$ cat config.mk
export PLATFORM = asap7
export DESIGN_NAME = nasti_mux_n_flat
export DESIGN_NICKNAME = d
export VERILOG_FILES = /design/src/rtl/nasti_mux_n_if.sv /design/src/rtl/nasti_mux_n.sv /design/src/flat_wrapper.sv
export SDC_FILE = /design/constraint.sdc
export NUM_CORES = 1
export LEC_CHECK = 0
export BUFFER_PORTS_ARGS = -buffer_cell BUFx2_ASAP7_75t_R
export CORE_ASPECT_RATIO = 1.4
export CORE_MARGIN = 1
export CORE_UTILIZATION = 51
export CORNER = WC
export DETAILED_ROUTE_END_ITERATION = 16
export PLACE_DENSITY_LB_ADDON = 0.25
export SYNTH_ARGS = -nofsm -noshare
export SYNTH_HDL_FRONTEND = slang
export SYNTH_SLANG_ARGS = --single-unit
$ cat constraint.sdc
# times in ps, capacitances in fF
create_clock -name clk -period 2130 [get_ports clk]
set_input_delay 426 -clock clk [delete_from_list [all_inputs] [get_ports clk]]
set_output_delay 426 -clock clk [all_outputs]
set_load 2 [all_outputs]
$ cat src/rtl/nasti_mux_n_if.sv
// NASTI channel bundle with N_LANE parallel lanes; lane i of every field is packed slot i.
// The master modport drives requests and W data, the slave modport drives ready/responses.
interface nasti_channel #(
  parameter int N_LANE     = 1,
  parameter int ID_WIDTH   = 1,
  parameter int ADDR_WIDTH = 8,
  parameter int DATA_WIDTH = 8,
  parameter int USER_WIDTH = 1
);
  localparam int STRB_WIDTH = (DATA_WIDTH + 7) / 8;

  logic [N_LANE-1:0]                 aw_valid;
  logic [N_LANE-1:0]                 aw_ready;
  logic [N_LANE-1:0][ID_WIDTH-1:0]   aw_id;
  logic [N_LANE-1:0][ADDR_WIDTH-1:0] aw_addr;
  logic [N_LANE-1:0][7:0]            aw_len;
  logic [N_LANE-1:0][2:0]            aw_size;
  logic [N_LANE-1:0][1:0]            aw_burst;
  logic [N_LANE-1:0][2:0]            aw_prot;
  logic [N_LANE-1:0][USER_WIDTH-1:0] aw_user;

  logic [N_LANE-1:0]                 w_valid;
  logic [N_LANE-1:0]                 w_ready;
  logic [N_LANE-1:0][DATA_WIDTH-1:0] w_data;
  logic [N_LANE-1:0][STRB_WIDTH-1:0] w_strb;
  logic [N_LANE-1:0]                 w_last;
  logic [N_LANE-1:0][USER_WIDTH-1:0] w_user;

  logic [N_LANE-1:0]                 b_valid;
  logic [N_LANE-1:0]                 b_ready;
  logic [N_LANE-1:0][ID_WIDTH-1:0]   b_id;
  logic [N_LANE-1:0][1:0]            b_resp;
  logic [N_LANE-1:0][USER_WIDTH-1:0] b_user;

  logic [N_LANE-1:0]                 ar_valid;
  logic [N_LANE-1:0]                 ar_ready;
  logic [N_LANE-1:0][ID_WIDTH-1:0]   ar_id;
  logic [N_LANE-1:0][ADDR_WIDTH-1:0] ar_addr;
  logic [N_LANE-1:0][7:0]            ar_len;
  logic [N_LANE-1:0][2:0]            ar_size;
  logic [N_LANE-1:0][1:0]            ar_burst;
  logic [N_LANE-1:0][2:0]            ar_prot;
  logic [N_LANE-1:0][USER_WIDTH-1:0] ar_user;

  logic [N_LANE-1:0]                 r_valid;
  logic [N_LANE-1:0]                 r_ready;
  logic [N_LANE-1:0][ID_WIDTH-1:0]   r_id;
  logic [N_LANE-1:0][DATA_WIDTH-1:0] r_data;
  logic [N_LANE-1:0][1:0]            r_resp;
  logic [N_LANE-1:0]                 r_last;
  logic [N_LANE-1:0][USER_WIDTH-1:0] r_user;

  modport master (
    output aw_valid, aw_id, aw_addr, aw_len, aw_size, aw_burst, aw_prot, aw_user,
    input  aw_ready,
    output w_valid, w_data, w_strb, w_last, w_user,
    input  w_ready,
    input  b_valid, b_id, b_resp, b_user,
    output b_ready,
    output ar_valid, ar_id, ar_addr, ar_len, ar_size, ar_burst, ar_prot, ar_user,
    input  ar_ready,
    input  r_valid, r_id, r_data, r_resp, r_last, r_user,
    output r_ready
  );

  modport slave (
    input  aw_valid, aw_id, aw_addr, aw_len, aw_size, aw_burst, aw_prot, aw_user,
    output aw_ready,
    input  w_valid, w_data, w_strb, w_last, w_user,
    output w_ready,
    output b_valid, b_id, b_resp, b_user,
    input  b_ready,
    input  ar_valid, ar_id, ar_addr, ar_len, ar_size, ar_burst, ar_prot, ar_user,
    output ar_ready,
    output r_valid, r_id, r_data, r_resp, r_last, r_user,
    input  r_ready
  );
endinterface

$ cat src/rtl/nasti_mux_n.sv
// N-to-1 NASTI mux: AW/AR arbitration, W locked to the AW winner, B/R routed back by ID.
// Define NASTI_MUX_FIXED_PRIO_EN for fixed lowest-port-wins arbitration instead of round robin.
//
// state     | meaning
// AW_IDLE   | AW winner forwarded downstream, W blocked
// AW_LOCKED | AW blocked, W beats pass only from lock_port_q until w_last
module nasti_mux_n #(
  parameter int N_PORT     = 4,
  parameter int W_MAX      = 2,
  parameter int R_MAX      = 2,
  parameter int ID_WIDTH   = 1,
  parameter int ADDR_WIDTH = 8,
  parameter int DATA_WIDTH = 8,
  parameter int USER_WIDTH = 1
) (
  input  logic          clk,
  input  logic          rstn,
  nasti_channel.slave   s,
  nasti_channel.master  m,
  output logic          resp_err
);
  localparam int PW  = $clog2(N_PORT);
  localparam int WIW = (W_MAX > 1) ? $clog2(W_MAX) : 1;
  localparam int RIW = (R_MAX > 1) ? $clog2(R_MAX) : 1;

  typedef enum logic {AW_IDLE, AW_LOCKED} aw_state_t;

  aw_state_t aw_state_q, aw_state_d;
  logic [PW-1:0] lock_port_q, lock_port_d;

  logic [W_MAX-1:0]               wt_vld_q;
  logic [W_MAX-1:0][ID_WIDTH-1:0] wt_id_q;
  logic [W_MAX-1:0][PW-1:0]       wt_port_q;
  logic [R_MAX-1:0]               rt_vld_q;
  logic [R_MAX-1:0][ID_WIDTH-1:0] rt_id_q;
  logic [R_MAX-1:0][PW-1:0]       rt_port_q;

  logic [N_PORT-1:0] aw_elig, ar_elig;
  logic [PW-1:0]     aw_start, ar_start;
  logic [PW:0]       aw_pick, ar_pick;
  logic              aw_hold_q, ar_hold_q;
  logic [PW-1:0]     aw_hold_port_q, ar_hold_port_q;
  logic              aw_req, ar_req, aw_hs, ar_hs, w_hs;
  logic [PW-1:0]     aw_win, ar_win;

  logic [WIW-1:0] wt_alloc, b_idx;
  logic [RIW-1:0] rt_alloc, r_idx;
  logic           b_hit, r_hit, b_hs, r_hs;
  logic [PW-1:0]  b_port, r_port;

  function automatic logic [PW:0] rr_pick(input logic [N_PORT-1:0] req,
                                          input logic [PW-1:0]     start);
    logic          hit;
    logic [PW-1:0] idx;
    int            k;
    hit = 1'b0;
    idx = '0;
    for (int i = 0; i < N_PORT; i++) begin
      k = (int'(start) + i) % N_PORT;
      if (!hit && req[k]) begin
        hit = 1'b1;
        idx = PW'(k);
      end
    end
    return {hit, idx};
  endfunction

  // A request is eligible only with a free slot and no live entry of the same ID from another port
  always_comb begin
    aw_elig = '0;
    ar_elig = '0;
    for (int p = 0; p < N_PORT; p++) begin
      aw_elig[p] = s.aw_valid[p] && !(&wt_vld_q);
      ar_elig[p] = s.ar_valid[p] && !(&rt_vld_q);
      for (int e = 0; e < W_MAX; e++)
        if (wt_vld_q[e] && wt_id_q[e] == s.aw_id[p] && wt_port_q[e] != PW'(p))
          aw_elig[p] = 1'b0;
      for (int e = 0; e < R_MAX; e++)
        if (rt_vld_q[e] && rt_id_q[e] == s.ar_id[p] && rt_port_q[e] != PW'(p))
          ar_elig[p] = 1'b0;
    end
  end

`ifdef NASTI_MUX_FIXED_PRIO_EN
  assign aw_start = '0;
  assign ar_start = '0;
`else
  function automatic logic [PW-1:0] next_port(input logic [PW-1:0] p);
    return (int'(p) == N_PORT - 1) ? '0 : p + 1'b1;
  endfunction

  logic [PW-1:0] aw_ptr_q, ar_ptr_q;

  always_ff @(posedge clk or negedge rstn) begin
    if (!rstn) begin
      aw_ptr_q <= '0;
      ar_ptr_q <= '0;
    end else begin
      if (aw_hs) aw_ptr_q <= next_port(aw_win);
      if (ar_hs) ar_ptr_q <= next_port(ar_win);
    end
  end

  assign aw_start = aw_ptr_q;
  assign ar_start = ar_ptr_q;
`endif

  // A pending grant is held until its handshake so the forwarded payload stays stable
  always_comb begin
    aw_pick = rr_pick(aw_elig, aw_start);
    ar_pick = rr_pick(ar_elig, ar_start);
    if (aw_hold_q) begin
      aw_req = s.aw_valid[aw_hold_port_q];
      aw_win = aw_hold_port_q;
    end else begin
      aw_req = aw_pick[PW];
      aw_win = aw_pick[PW-1:0];
    end
    if (ar_hold_q) begin
      ar_req = s.ar_valid[ar_hold_port_q];
      ar_win = ar_hold_port_q;
    end else begin
      ar_req = ar_pick[PW];
      ar_win = ar_pick[PW-1:0];
    end
  end

  assign aw_hs = rstn && aw_state_q == AW_IDLE && aw_req && m.aw_ready[0];
  assign ar_hs = rstn && ar_req && m.ar_ready[0];
  assign w_hs  = rstn && aw_state_q == AW_LOCKED && s.w_valid[lock_port_q] && m.w_ready[0];

  always_ff @(posedge clk or negedge rstn) begin
    if (!rstn) begin
      aw_state_q     <= AW_IDLE;
      lock_port_q    <= '0;
      aw_hold_q      <= 1'b0;
      aw_hold_port_q <= '0;
      ar_hold_q      <= 1'b0;
      ar_hold_port_q <= '0;
    end else begin
      aw_state_q     <= aw_state_d;
      lock_port_q    <= lock_port_d;
      aw_hold_q      <= aw_state_q == AW_IDLE && aw_req && !m.aw_ready[0];
      aw_hold_port_q <= aw_win;
      ar_hold_q      <= ar_req && !m.ar_ready[0];
      ar_hold_port_q <= ar_win;
    end
  end

  always_comb begin
    aw_state_d  = aw_state_q;
    lock_port_d = lock_port_q;
    m.aw_valid  = '0;
    s.aw_ready  = '0;
    m.w_valid   = '0;
    s.w_ready   = '0;
    case (aw_state_q)
      AW_IDLE: begin
        m.aw_valid[0]      = rstn && aw_req;
        s.aw_ready[aw_win] = rstn && aw_req && m.aw_ready[0];
        if (aw_hs) begin
          aw_state_d  = AW_LOCKED;
          lock_port_d = aw_win;
        end
      end
      AW_LOCKED: begin
        m.w_valid[0]           = rstn && s.w_valid[lock_port_q];
        s.w_ready[lock_port_q] = rstn && m.w_ready[0];
        if (w_hs && s.w_last[lock_port_q])
          aw_state_d = AW_IDLE;
      end
      default: aw_state_d = AW_IDLE;
    endcase
  end

  always_comb begin
    m.ar_valid         = '0;
    s.ar_ready         = '0;
    m.ar_valid[0]      = rstn && ar_req;
    s.ar_ready[ar_win] = rstn && ar_req && m.ar_ready[0];
  end

  assign m.aw_id[0]    = s.aw_id[aw_win];
  assign m.aw_addr[0]  = s.aw_addr[aw_win];
  assign m.aw_len[0]   = s.aw_len[aw_win];
  assign m.aw_size[0]  = s.aw_size[aw_win];
  assign m.aw_burst[0] = s.aw_burst[aw_win];
  assign m.aw_prot[0]  = s.aw_prot[aw_win];
  assign m.aw_user[0]  = s.aw_user[aw_win];
  assign m.w_data[0]   = s.w_data[lock_port_q];
  assign m.w_strb[0]   = s.w_strb[lock_port_q];
  assign m.w_last[0]   = s.w_last[lock_port_q];
  assign m.w_user[0]   = s.w_user[lock_port_q];
  assign m.ar_id[0]    = s.ar_id[ar_win];
  assign m.ar_addr[0]  = s.ar_addr[ar_win];
  assign m.ar_len[0]   = s.ar_len[ar_win];
  assign m.ar_size[0]  = s.ar_size[ar_win];
  assign m.ar_burst[0] = s.ar_burst[ar_win];
  assign m.ar_prot[0]  = s.ar_prot[ar_win];
  assign m.ar_user[0]  = s.ar_user[ar_win];

  // Descending scans leave the lowest qualifying index as the result
  always_comb begin
    wt_alloc = '0;
    b_hit    = 1'b0;
    b_idx    = '0;
    for (int e = W_MAX - 1; e >= 0; e--) begin
      if (!wt_vld_q[e]) wt_alloc = WIW'(e);
      if (wt_vld_q[e] && wt_id_q[e] == m.b_id[0]) begin
        b_hit = 1'b1;
        b_idx = WIW'(e);
      end
    end
    rt_alloc = '0;
    r_hit    = 1'b0;
    r_idx    = '0;
    for (int e = R_MAX - 1; e >= 0; e--) begin
      if (!rt_vld_q[e]) rt_alloc = RIW'(e);
      if (rt_vld_q[e] && rt_id_q[e] == m.r_id[0]) begin
        r_hit = 1'b1;
        r_idx = RIW'(e);
      end
    end
  end

  assign b_port = wt_port_q[b_idx];
  assign r_port = rt_port_q[r_idx];
  assign b_hs   = rstn && m.b_valid[0] && b_hit && s.b_ready[b_port];
  assign r_hs   = rstn && m.r_valid[0] && r_hit && s.r_ready[r_port];

  // Allocation picks from pre-update valid bits; a same-cycle free lands in a different slot
  always_ff @(posedge clk or negedge rstn) begin
    if (!rstn) begin
      wt_vld_q  <= '0;
      wt_id_q   <= '0;
      wt_port_q <= '0;
    end else begin
      if (b_hs) wt_vld_q[b_idx] <= 1'b0;
      if (aw_hs) begin
        wt_vld_q[wt_alloc]  <= 1'b1;
        wt_id_q[wt_alloc]   <= s.aw_id[aw_win];
        wt_port_q[wt_alloc] <= aw_win;
      end
    end
  end

  always_ff @(posedge clk or negedge rstn) begin
    if (!rstn) begin
      rt_vld_q  <= '0;
      rt_id_q   <= '0;
      rt_port_q <= '0;
    end else begin
      if (r_hs && m.r_last[0]) rt_vld_q[r_idx] <= 1'b0;
      if (ar_hs) begin
        rt_vld_q[rt_alloc]  <= 1'b1;
        rt_id_q[rt_alloc]   <= s.ar_id[ar_win];
        rt_port_q[rt_alloc] <= ar_win;
      end
    end
  end

  // Unmatched responses are sunk with ready=1 and never reach an upstream lane
  always_comb begin
    s.b_valid = '0;
    s.r_valid = '0;
    for (int p = 0; p < N_PORT; p++) begin
      s.b_id[p]   = m.b_id[0];
      s.b_resp[p] = m.b_resp[0];
      s.b_user[p] = m.b_user[0];
      s.r_id[p]   = m.r_id[0];
      s.r_data[p] = m.r_data[0];
      s.r_resp[p] = m.r_resp[0];
      s.r_last[p] = m.r_last[0];
      s.r_user[p] = m.r_user[0];
    end
    if (b_hit) s.b_valid[b_port] = rstn && m.b_valid[0];
    if (r_hit) s.r_valid[r_port] = rstn && m.r_valid[0];
    m.b_ready    = '0;
    m.r_ready    = '0;
    m.b_ready[0] = rstn && (b_hit ? s.b_ready[b_port] : 1'b1);
    m.r_ready[0] = rstn && (r_hit ? s.r_ready[r_port] : 1'b1);
  end

  assign resp_err = rstn && ((m.b_valid[0] && !b_hit) || (m.r_valid[0] && !r_hit));

endmodule

$ cat src/flat_wrapper.sv
// flat-port wrapper written by rule: the top's interface ports become plain ports
module nasti_mux_n_flat 
#(
  parameter int N_PORT     = 4,
  parameter int W_MAX      = 2,
  parameter int R_MAX      = 2,
  parameter int ID_WIDTH   = 1,
  parameter int ADDR_WIDTH = 8,
  parameter int DATA_WIDTH = 8,
  parameter int USER_WIDTH = 1
)
  (clk, rstn, resp_err, s_aw_valid, s_aw_id, s_aw_addr, s_aw_len, s_aw_size, s_aw_burst, s_aw_prot, s_aw_user, s_aw_ready, s_w_valid, s_w_data, s_w_strb, s_w_last, s_w_user, s_w_ready, s_b_valid, s_b_id, s_b_resp, s_b_user, s_b_ready, s_ar_valid, s_ar_id, s_ar_addr, s_ar_len, s_ar_size, s_ar_burst, s_ar_prot, s_ar_user, s_ar_ready, s_r_valid, s_r_id, s_r_data, s_r_resp, s_r_last, s_r_user, s_r_ready, m_aw_valid, m_aw_id, m_aw_addr, m_aw_len, m_aw_size, m_aw_burst, m_aw_prot, m_aw_user, m_aw_ready, m_w_valid, m_w_data, m_w_strb, m_w_last, m_w_user, m_w_ready, m_b_valid, m_b_id, m_b_resp, m_b_user, m_b_ready, m_ar_valid, m_ar_id, m_ar_addr, m_ar_len, m_ar_size, m_ar_burst, m_ar_prot, m_ar_user, m_ar_ready, m_r_valid, m_r_id, m_r_data, m_r_resp, m_r_last, m_r_user, m_r_ready);
  nasti_channel #(.N_LANE(N_PORT), .ID_WIDTH(ID_WIDTH), .ADDR_WIDTH(ADDR_WIDTH), .DATA_WIDTH(DATA_WIDTH), .USER_WIDTH(USER_WIDTH)) s_i ();
  nasti_channel #(.N_LANE(1), .ID_WIDTH(ID_WIDTH), .ADDR_WIDTH(ADDR_WIDTH), .DATA_WIDTH(DATA_WIDTH), .USER_WIDTH(USER_WIDTH)) m_i ();
  input  logic clk;
  input  logic rstn;
  output logic resp_err;
  input wire logic [$bits(s_i.aw_valid)-1:0] s_aw_valid;
  input wire logic [$bits(s_i.aw_id)-1:0] s_aw_id;
  input wire logic [$bits(s_i.aw_addr)-1:0] s_aw_addr;
  input wire logic [$bits(s_i.aw_len)-1:0] s_aw_len;
  input wire logic [$bits(s_i.aw_size)-1:0] s_aw_size;
  input wire logic [$bits(s_i.aw_burst)-1:0] s_aw_burst;
  input wire logic [$bits(s_i.aw_prot)-1:0] s_aw_prot;
  input wire logic [$bits(s_i.aw_user)-1:0] s_aw_user;
  output wire logic [$bits(s_i.aw_ready)-1:0] s_aw_ready;
  input wire logic [$bits(s_i.w_valid)-1:0] s_w_valid;
  input wire logic [$bits(s_i.w_data)-1:0] s_w_data;
  input wire logic [$bits(s_i.w_strb)-1:0] s_w_strb;
  input wire logic [$bits(s_i.w_last)-1:0] s_w_last;
  input wire logic [$bits(s_i.w_user)-1:0] s_w_user;
  output wire logic [$bits(s_i.w_ready)-1:0] s_w_ready;
  output wire logic [$bits(s_i.b_valid)-1:0] s_b_valid;
  output wire logic [$bits(s_i.b_id)-1:0] s_b_id;
  output wire logic [$bits(s_i.b_resp)-1:0] s_b_resp;
  output wire logic [$bits(s_i.b_user)-1:0] s_b_user;
  input wire logic [$bits(s_i.b_ready)-1:0] s_b_ready;
  input wire logic [$bits(s_i.ar_valid)-1:0] s_ar_valid;
  input wire logic [$bits(s_i.ar_id)-1:0] s_ar_id;
  input wire logic [$bits(s_i.ar_addr)-1:0] s_ar_addr;
  input wire logic [$bits(s_i.ar_len)-1:0] s_ar_len;
  input wire logic [$bits(s_i.ar_size)-1:0] s_ar_size;
  input wire logic [$bits(s_i.ar_burst)-1:0] s_ar_burst;
  input wire logic [$bits(s_i.ar_prot)-1:0] s_ar_prot;
  input wire logic [$bits(s_i.ar_user)-1:0] s_ar_user;
  output wire logic [$bits(s_i.ar_ready)-1:0] s_ar_ready;
  output wire logic [$bits(s_i.r_valid)-1:0] s_r_valid;
  output wire logic [$bits(s_i.r_id)-1:0] s_r_id;
  output wire logic [$bits(s_i.r_data)-1:0] s_r_data;
  output wire logic [$bits(s_i.r_resp)-1:0] s_r_resp;
  output wire logic [$bits(s_i.r_last)-1:0] s_r_last;
  output wire logic [$bits(s_i.r_user)-1:0] s_r_user;
  input wire logic [$bits(s_i.r_ready)-1:0] s_r_ready;
  output wire logic [$bits(m_i.aw_valid)-1:0] m_aw_valid;
  output wire logic [$bits(m_i.aw_id)-1:0] m_aw_id;
  output wire logic [$bits(m_i.aw_addr)-1:0] m_aw_addr;
  output wire logic [$bits(m_i.aw_len)-1:0] m_aw_len;
  output wire logic [$bits(m_i.aw_size)-1:0] m_aw_size;
  output wire logic [$bits(m_i.aw_burst)-1:0] m_aw_burst;
  output wire logic [$bits(m_i.aw_prot)-1:0] m_aw_prot;
  output wire logic [$bits(m_i.aw_user)-1:0] m_aw_user;
  input wire logic [$bits(m_i.aw_ready)-1:0] m_aw_ready;
  output wire logic [$bits(m_i.w_valid)-1:0] m_w_valid;
  output wire logic [$bits(m_i.w_data)-1:0] m_w_data;
  output wire logic [$bits(m_i.w_strb)-1:0] m_w_strb;
  output wire logic [$bits(m_i.w_last)-1:0] m_w_last;
  output wire logic [$bits(m_i.w_user)-1:0] m_w_user;
  input wire logic [$bits(m_i.w_ready)-1:0] m_w_ready;
  input wire logic [$bits(m_i.b_valid)-1:0] m_b_valid;
  input wire logic [$bits(m_i.b_id)-1:0] m_b_id;
  input wire logic [$bits(m_i.b_resp)-1:0] m_b_resp;
  input wire logic [$bits(m_i.b_user)-1:0] m_b_user;
  output wire logic [$bits(m_i.b_ready)-1:0] m_b_ready;
  output wire logic [$bits(m_i.ar_valid)-1:0] m_ar_valid;
  output wire logic [$bits(m_i.ar_id)-1:0] m_ar_id;
  output wire logic [$bits(m_i.ar_addr)-1:0] m_ar_addr;
  output wire logic [$bits(m_i.ar_len)-1:0] m_ar_len;
  output wire logic [$bits(m_i.ar_size)-1:0] m_ar_size;
  output wire logic [$bits(m_i.ar_burst)-1:0] m_ar_burst;
  output wire logic [$bits(m_i.ar_prot)-1:0] m_ar_prot;
  output wire logic [$bits(m_i.ar_user)-1:0] m_ar_user;
  input wire logic [$bits(m_i.ar_ready)-1:0] m_ar_ready;
  input wire logic [$bits(m_i.r_valid)-1:0] m_r_valid;
  input wire logic [$bits(m_i.r_id)-1:0] m_r_id;
  input wire logic [$bits(m_i.r_data)-1:0] m_r_data;
  input wire logic [$bits(m_i.r_resp)-1:0] m_r_resp;
  input wire logic [$bits(m_i.r_last)-1:0] m_r_last;
  input wire logic [$bits(m_i.r_user)-1:0] m_r_user;
  output wire logic [$bits(m_i.r_ready)-1:0] m_r_ready;
  assign s_i.aw_valid = s_aw_valid;
  assign s_i.aw_id = s_aw_id;
  assign s_i.aw_addr = s_aw_addr;
  assign s_i.aw_len = s_aw_len;
  assign s_i.aw_size = s_aw_size;
  assign s_i.aw_burst = s_aw_burst;
  assign s_i.aw_prot = s_aw_prot;
  assign s_i.aw_user = s_aw_user;
  assign s_aw_ready = s_i.aw_ready;
  assign s_i.w_valid = s_w_valid;
  assign s_i.w_data = s_w_data;
  assign s_i.w_strb = s_w_strb;
  assign s_i.w_last = s_w_last;
  assign s_i.w_user = s_w_user;
  assign s_w_ready = s_i.w_ready;
  assign s_b_valid = s_i.b_valid;
  assign s_b_id = s_i.b_id;
  assign s_b_resp = s_i.b_resp;
  assign s_b_user = s_i.b_user;
  assign s_i.b_ready = s_b_ready;
  assign s_i.ar_valid = s_ar_valid;
  assign s_i.ar_id = s_ar_id;
  assign s_i.ar_addr = s_ar_addr;
  assign s_i.ar_len = s_ar_len;
  assign s_i.ar_size = s_ar_size;
  assign s_i.ar_burst = s_ar_burst;
  assign s_i.ar_prot = s_ar_prot;
  assign s_i.ar_user = s_ar_user;
  assign s_ar_ready = s_i.ar_ready;
  assign s_r_valid = s_i.r_valid;
  assign s_r_id = s_i.r_id;
  assign s_r_data = s_i.r_data;
  assign s_r_resp = s_i.r_resp;
  assign s_r_last = s_i.r_last;
  assign s_r_user = s_i.r_user;
  assign s_i.r_ready = s_r_ready;
  assign m_aw_valid = m_i.aw_valid;
  assign m_aw_id = m_i.aw_id;
  assign m_aw_addr = m_i.aw_addr;
  assign m_aw_len = m_i.aw_len;
  assign m_aw_size = m_i.aw_size;
  assign m_aw_burst = m_i.aw_burst;
  assign m_aw_prot = m_i.aw_prot;
  assign m_aw_user = m_i.aw_user;
  assign m_i.aw_ready = m_aw_ready;
  assign m_w_valid = m_i.w_valid;
  assign m_w_data = m_i.w_data;
  assign m_w_strb = m_i.w_strb;
  assign m_w_last = m_i.w_last;
  assign m_w_user = m_i.w_user;
  assign m_i.w_ready = m_w_ready;
  assign m_i.b_valid = m_b_valid;
  assign m_i.b_id = m_b_id;
  assign m_i.b_resp = m_b_resp;
  assign m_i.b_user = m_b_user;
  assign m_b_ready = m_i.b_ready;
  assign m_ar_valid = m_i.ar_valid;
  assign m_ar_id = m_i.ar_id;
  assign m_ar_addr = m_i.ar_addr;
  assign m_ar_len = m_i.ar_len;
  assign m_ar_size = m_i.ar_size;
  assign m_ar_burst = m_i.ar_burst;
  assign m_ar_prot = m_i.ar_prot;
  assign m_ar_user = m_i.ar_user;
  assign m_i.ar_ready = m_ar_ready;
  assign m_i.r_valid = m_r_valid;
  assign m_i.r_id = m_r_id;
  assign m_i.r_data = m_r_data;
  assign m_i.r_resp = m_r_resp;
  assign m_i.r_last = m_r_last;
  assign m_i.r_user = m_r_user;
  assign m_r_ready = m_i.r_ready;
  nasti_mux_n #(.N_PORT(N_PORT), .W_MAX(W_MAX), .R_MAX(R_MAX), .ID_WIDTH(ID_WIDTH), .ADDR_WIDTH(ADDR_WIDTH), .DATA_WIDTH(DATA_WIDTH), .USER_WIDTH(USER_WIDTH)) u_core (.clk(clk), .rstn(rstn), .s(s_i), .m(m_i), .resp_err(resp_err));
endmodule
==> results <==
- The flow ran to the end, and the final reports show no timing, DRC or antenna violations.
- The floorplan step defined a die boundary enclosing 259 um^2.
- The via count of the first global-routing pass is 8866.
- The largest delay contributor family on the critical path is compound AO/OA/AOI/OAI gates.
- The post-synthesis share of cell area spent on xor and xnor gates is 2.54%.
- The number of cells traversed by the worst register-to-register path is 11.
- Setup repair after global routing left no endpoint under its margin.
- The number of hold-slack violations in the final timing report is 0.
- The final critical path takes up 78.7% of the cycle.
- For this run, the number of Yosys warnings is 1.
- After global routing the overflow that remains totals 0.
- The overall fraction of global-route tracks in use is 12.6%.
- The CTS tree is built.
- Yosys instantiated no cell more often than INVx1_ASAP7_75t_R.
- The proportion of synthesized flip-flops having asynchronous set or reset is 100%.
- From bottom edge to top edge, the die measures 18.6 um.
- The largest registers in the layout are u_core.rt_port_q x4, u_core.wt_port_q x4.
- The combinational family with the most area after synthesis is compound AO/OA/AOI/OAI gates.
- Based on the critical path, the design can be clocked at up to 0.596 GHz.
- The per-instance average area after synthesis is 0.112 um^2.
- Among all flip-flop cells after synthesis, the most frequent one is DFFASRHQNx1_ASAP7_75t_R.
- In this run the critical register-to-register path is launched from u_core.rt_id_q[0].
- Dividing the detail-routed wire length by the instance count gives 2.15 um.
- The critical path's largest stage delay is 158 ps.
- Once detailed placement completed, the half-perimeter wirelength came to 2.32 mm.
- The worst setup path is of the input port to primary output kind.
- Walking the worst path, the cells encountered are BUFx2, AO21x1, AO221x1, AND3x1, AO32x1, OA31x2, BUFx5, AOI21x1, BUFx3, INVx1, AO221x1, AND2x2, BUFx2.
- Of the total synthesized cell area, the portion taken by AND, OR, NAND and NOR gates is 14.6%.
- The cell row count is 61.
- CTS built an H-tree with a depth of 2.
- For the worst-skew pair, the clock arrives at the later sink with an insertion delay of 77 ps.
- Setup violations remaining at the end of the flow were counted as 0.
- In the routed design, unresolved DRC markers number 0.
- Of the cells placed in the final design, the portion with a size suffix greater than 1 is 63.0%.
- Along the worst hold path, the cell count comes to 1.
- The largest clock skew in the final design is 5.40 ps.
- The cell depth of the worst setup path is 13.
- The worst pin sits at a relative slew slack of 17.0%.
- The number of setup buffers added after CTS is 0.
- The sequential-to-total area share from yosys stat is 10.9%.
- The critical path data arrival time is 1251 ps.
- The count of nets after finishing is 1479.
- The post-synthesis sequential element count is 29.
- After synthesis the cells add up to 101 um^2.
- Routability-driven placement finished with a final weighted congestion of 0.597.
- Clock tree synthesis inserted a total of 5 buffers.
- The post-CTS resize count is 0.
- For this run, the share of the core covered by cells in the final layout is 63.5%.
- The max-slew violation count is 0.
- Summed over its instances, the top area cell type makes up 18.7% of the synthesized netlist area.
- After clock tree synthesis, the clock-pin slew on the worst setup and hold paths is 29 ps.
- The beginning of the worst hold path is u_core.aw_state_q.
- STA classifies the critical path startpoint as an input port.
- The slowest cell on the critical path is AOI21x1_ASAP7_75t_R.
- The root buffer cell is BUFx4_ASAP7_75t_R.
- The placeable core area is 195 um^2.
- The area growth from synthesis to layout is 22.6%.
- In this run the worst setup path begins at s_ar_id[2].
- The repair_antennas step left the layout with diodes totalling 0.
- The class of the tightest hold or removal check is register to register.
- The routed design could run at a clock period as short as 1677 ps.
- In this run, the number of DRC markers left after iteration 0 of detailed routing was 223.
- The post-route setup TNS is 0 ps.
- Summed over all instances, the cell type with the most area after synthesis is AO211x2_ASAP7_75t_R.
- The number of distinct library cells after synthesis is 38.
- Ranked by total cell area, the synthesized netlist is headed by AO211x2_ASAP7_75t_R, DFFASRHQNx1_ASAP7_75t_R, OA211x2_ASAP7_75t_R.
- Across the run, the number of max-cap violations was 0.
- By count the netlist is led by INVx1_ASAP7_75t_R, BUFx2_ASAP7_75t_R, OA211x2_ASAP7_75t_R.
- The post-detailed-route count of antenna-violating nets is 0.
- The critical path contains buffers and inverters numbering 5 combined.
- The number of ports placed on the die boundary is 453.
- At the worst endpoint, the required time is 1704 ps.
- The global-route wire length before repair is 4.32 mm.
- In the routed layout, each cell is associated on average with a via count of 7.14.
- The clock sink count is 29.
- The die width is 13.9 um.
- The cell count after synthesis is 904.
- Wires add up to 2.81 mm.
- The pre-antenna-repair detailed-routing pass consisted of 4 iterations.
- The critical path endpoint category is a primary output.
- The initial core utilization is 51.8%.
- The total number of vias is 9319.
- The synthesized netlist devotes 0% of its cell area to adder and majority cells.
- At the pin with the least slew margin, the transition time is 266 ps.
- Counting along the longest clock path gives a buffer depth of 2.
- Buffers inserted to repair hold after CTS numbered 0.
- The fraction of the mapped netlist area in compound gates is 53.8%.
- The maximum net fanout on the critical path is 53.
- The maximum number of pins on one net before global-route repair is 54.
- The number of port buffers is 382.
==> area by class of cell <==
type                    instances  area [um^2]
inverters                     149         6.56
clock buffers                   8        0.991
tie cells                      29         1.27
well taps                     122         3.56
fillers                      1151         71.0
repair buffers                393         28.7
multi-input cells             576         71.6
flip-flops and latches         29         11.0
==> cells in the final DEF (no fill, tap or decap), drive strengths merged, types with 3 or more instances in the layout <==
cell / n
AOI221: 3
XNOR2: 14
NAND2: 23
AO211: 81
AND4: 4
OA211: 88
DFFASRHQN: 29
BUF: 401
AOI21: 36
INV: 149
OAI21: 6
TIEHI: 29
AO32: 7
OA31: 4
AO21: 74
AOI211: 9
OA22: 3
OR2: 21
OR3: 6
OA21: 69
AND2: 54
AO221: 9
AND3: 32
OR4: 3
NOR2: 17
==> cells by family (layout without fill, tap and decap cells) <==
group | count (synthesis) | count (layout)
compound gates | 395 | 395
xor+xnor | 16 | 16
flops | 29 | 29
buf+inv | 298 | 550
other cells | 1 | 29
simple gates | 165 | 165
==> path summary, 6_finish.rpt <==
path	slack, ps	endpoint
setup / recovery	453	m_ar_id
hold / removal	93	u_core.aw_state_q
setup reg to reg	1189	u_core.rt_id_q[1]
hold reg to reg	93	u_core.aw_state_q
max in group asynchronous	1634	u_core.ar_hold_port_q[0]
min in group asynchronous	343	u_core.rt_vld_q[1]
==> stage by stage <==
step / worst slack [ps] / std cells / hold WS, ps / instance area, um^2
finish: 453 / 1306 / 93.1 / 124
global route: 419 / 1306 / 98.1 / 124
CTS: 462 / 1306 / 93.6 / 124
detailed placement: 461 / 1298 / 93.7 / 123
global placement: 474 / 1298 / 92.6 / 123
floorplan: 825 / 932 / 88.6 / 102
==> routing by layer <==
metal	wire (um)	vias up	GRT usage, %
M2	838	4653	24.1
M7	0	-	0
M6	6	0	0.289
M5	255	31	6.02
M4	408	268	6.15
M1	-	3630	-
M3	1310	737	25.7
==> worst register-to-register path: stages, from the launching register on <==
cell,delay (ps)
DFFASRHQNx1_ASAP7_75t_R,134
INVx1_ASAP7_75t_R,54
AO221x1_ASAP7_75t_R,70
AND3x1_ASAP7_75t_R,59
AND4x1_ASAP7_75t_R,53
OA31x2_ASAP7_75t_R,41
BUFx5_ASAP7_75t_R,79
AOI21x1_ASAP7_75t_R,153
BUFx3_ASAP7_75t_R,105
INVx1_ASAP7_75t_R,60
AO221x1_ASAP7_75t_R,68
AO31x2_ASAP7_75t_R,41
Power is left out: the tool's default activity adds up to more than one toggle a clock period on the data nets, which glitch-free logic cannot reach.
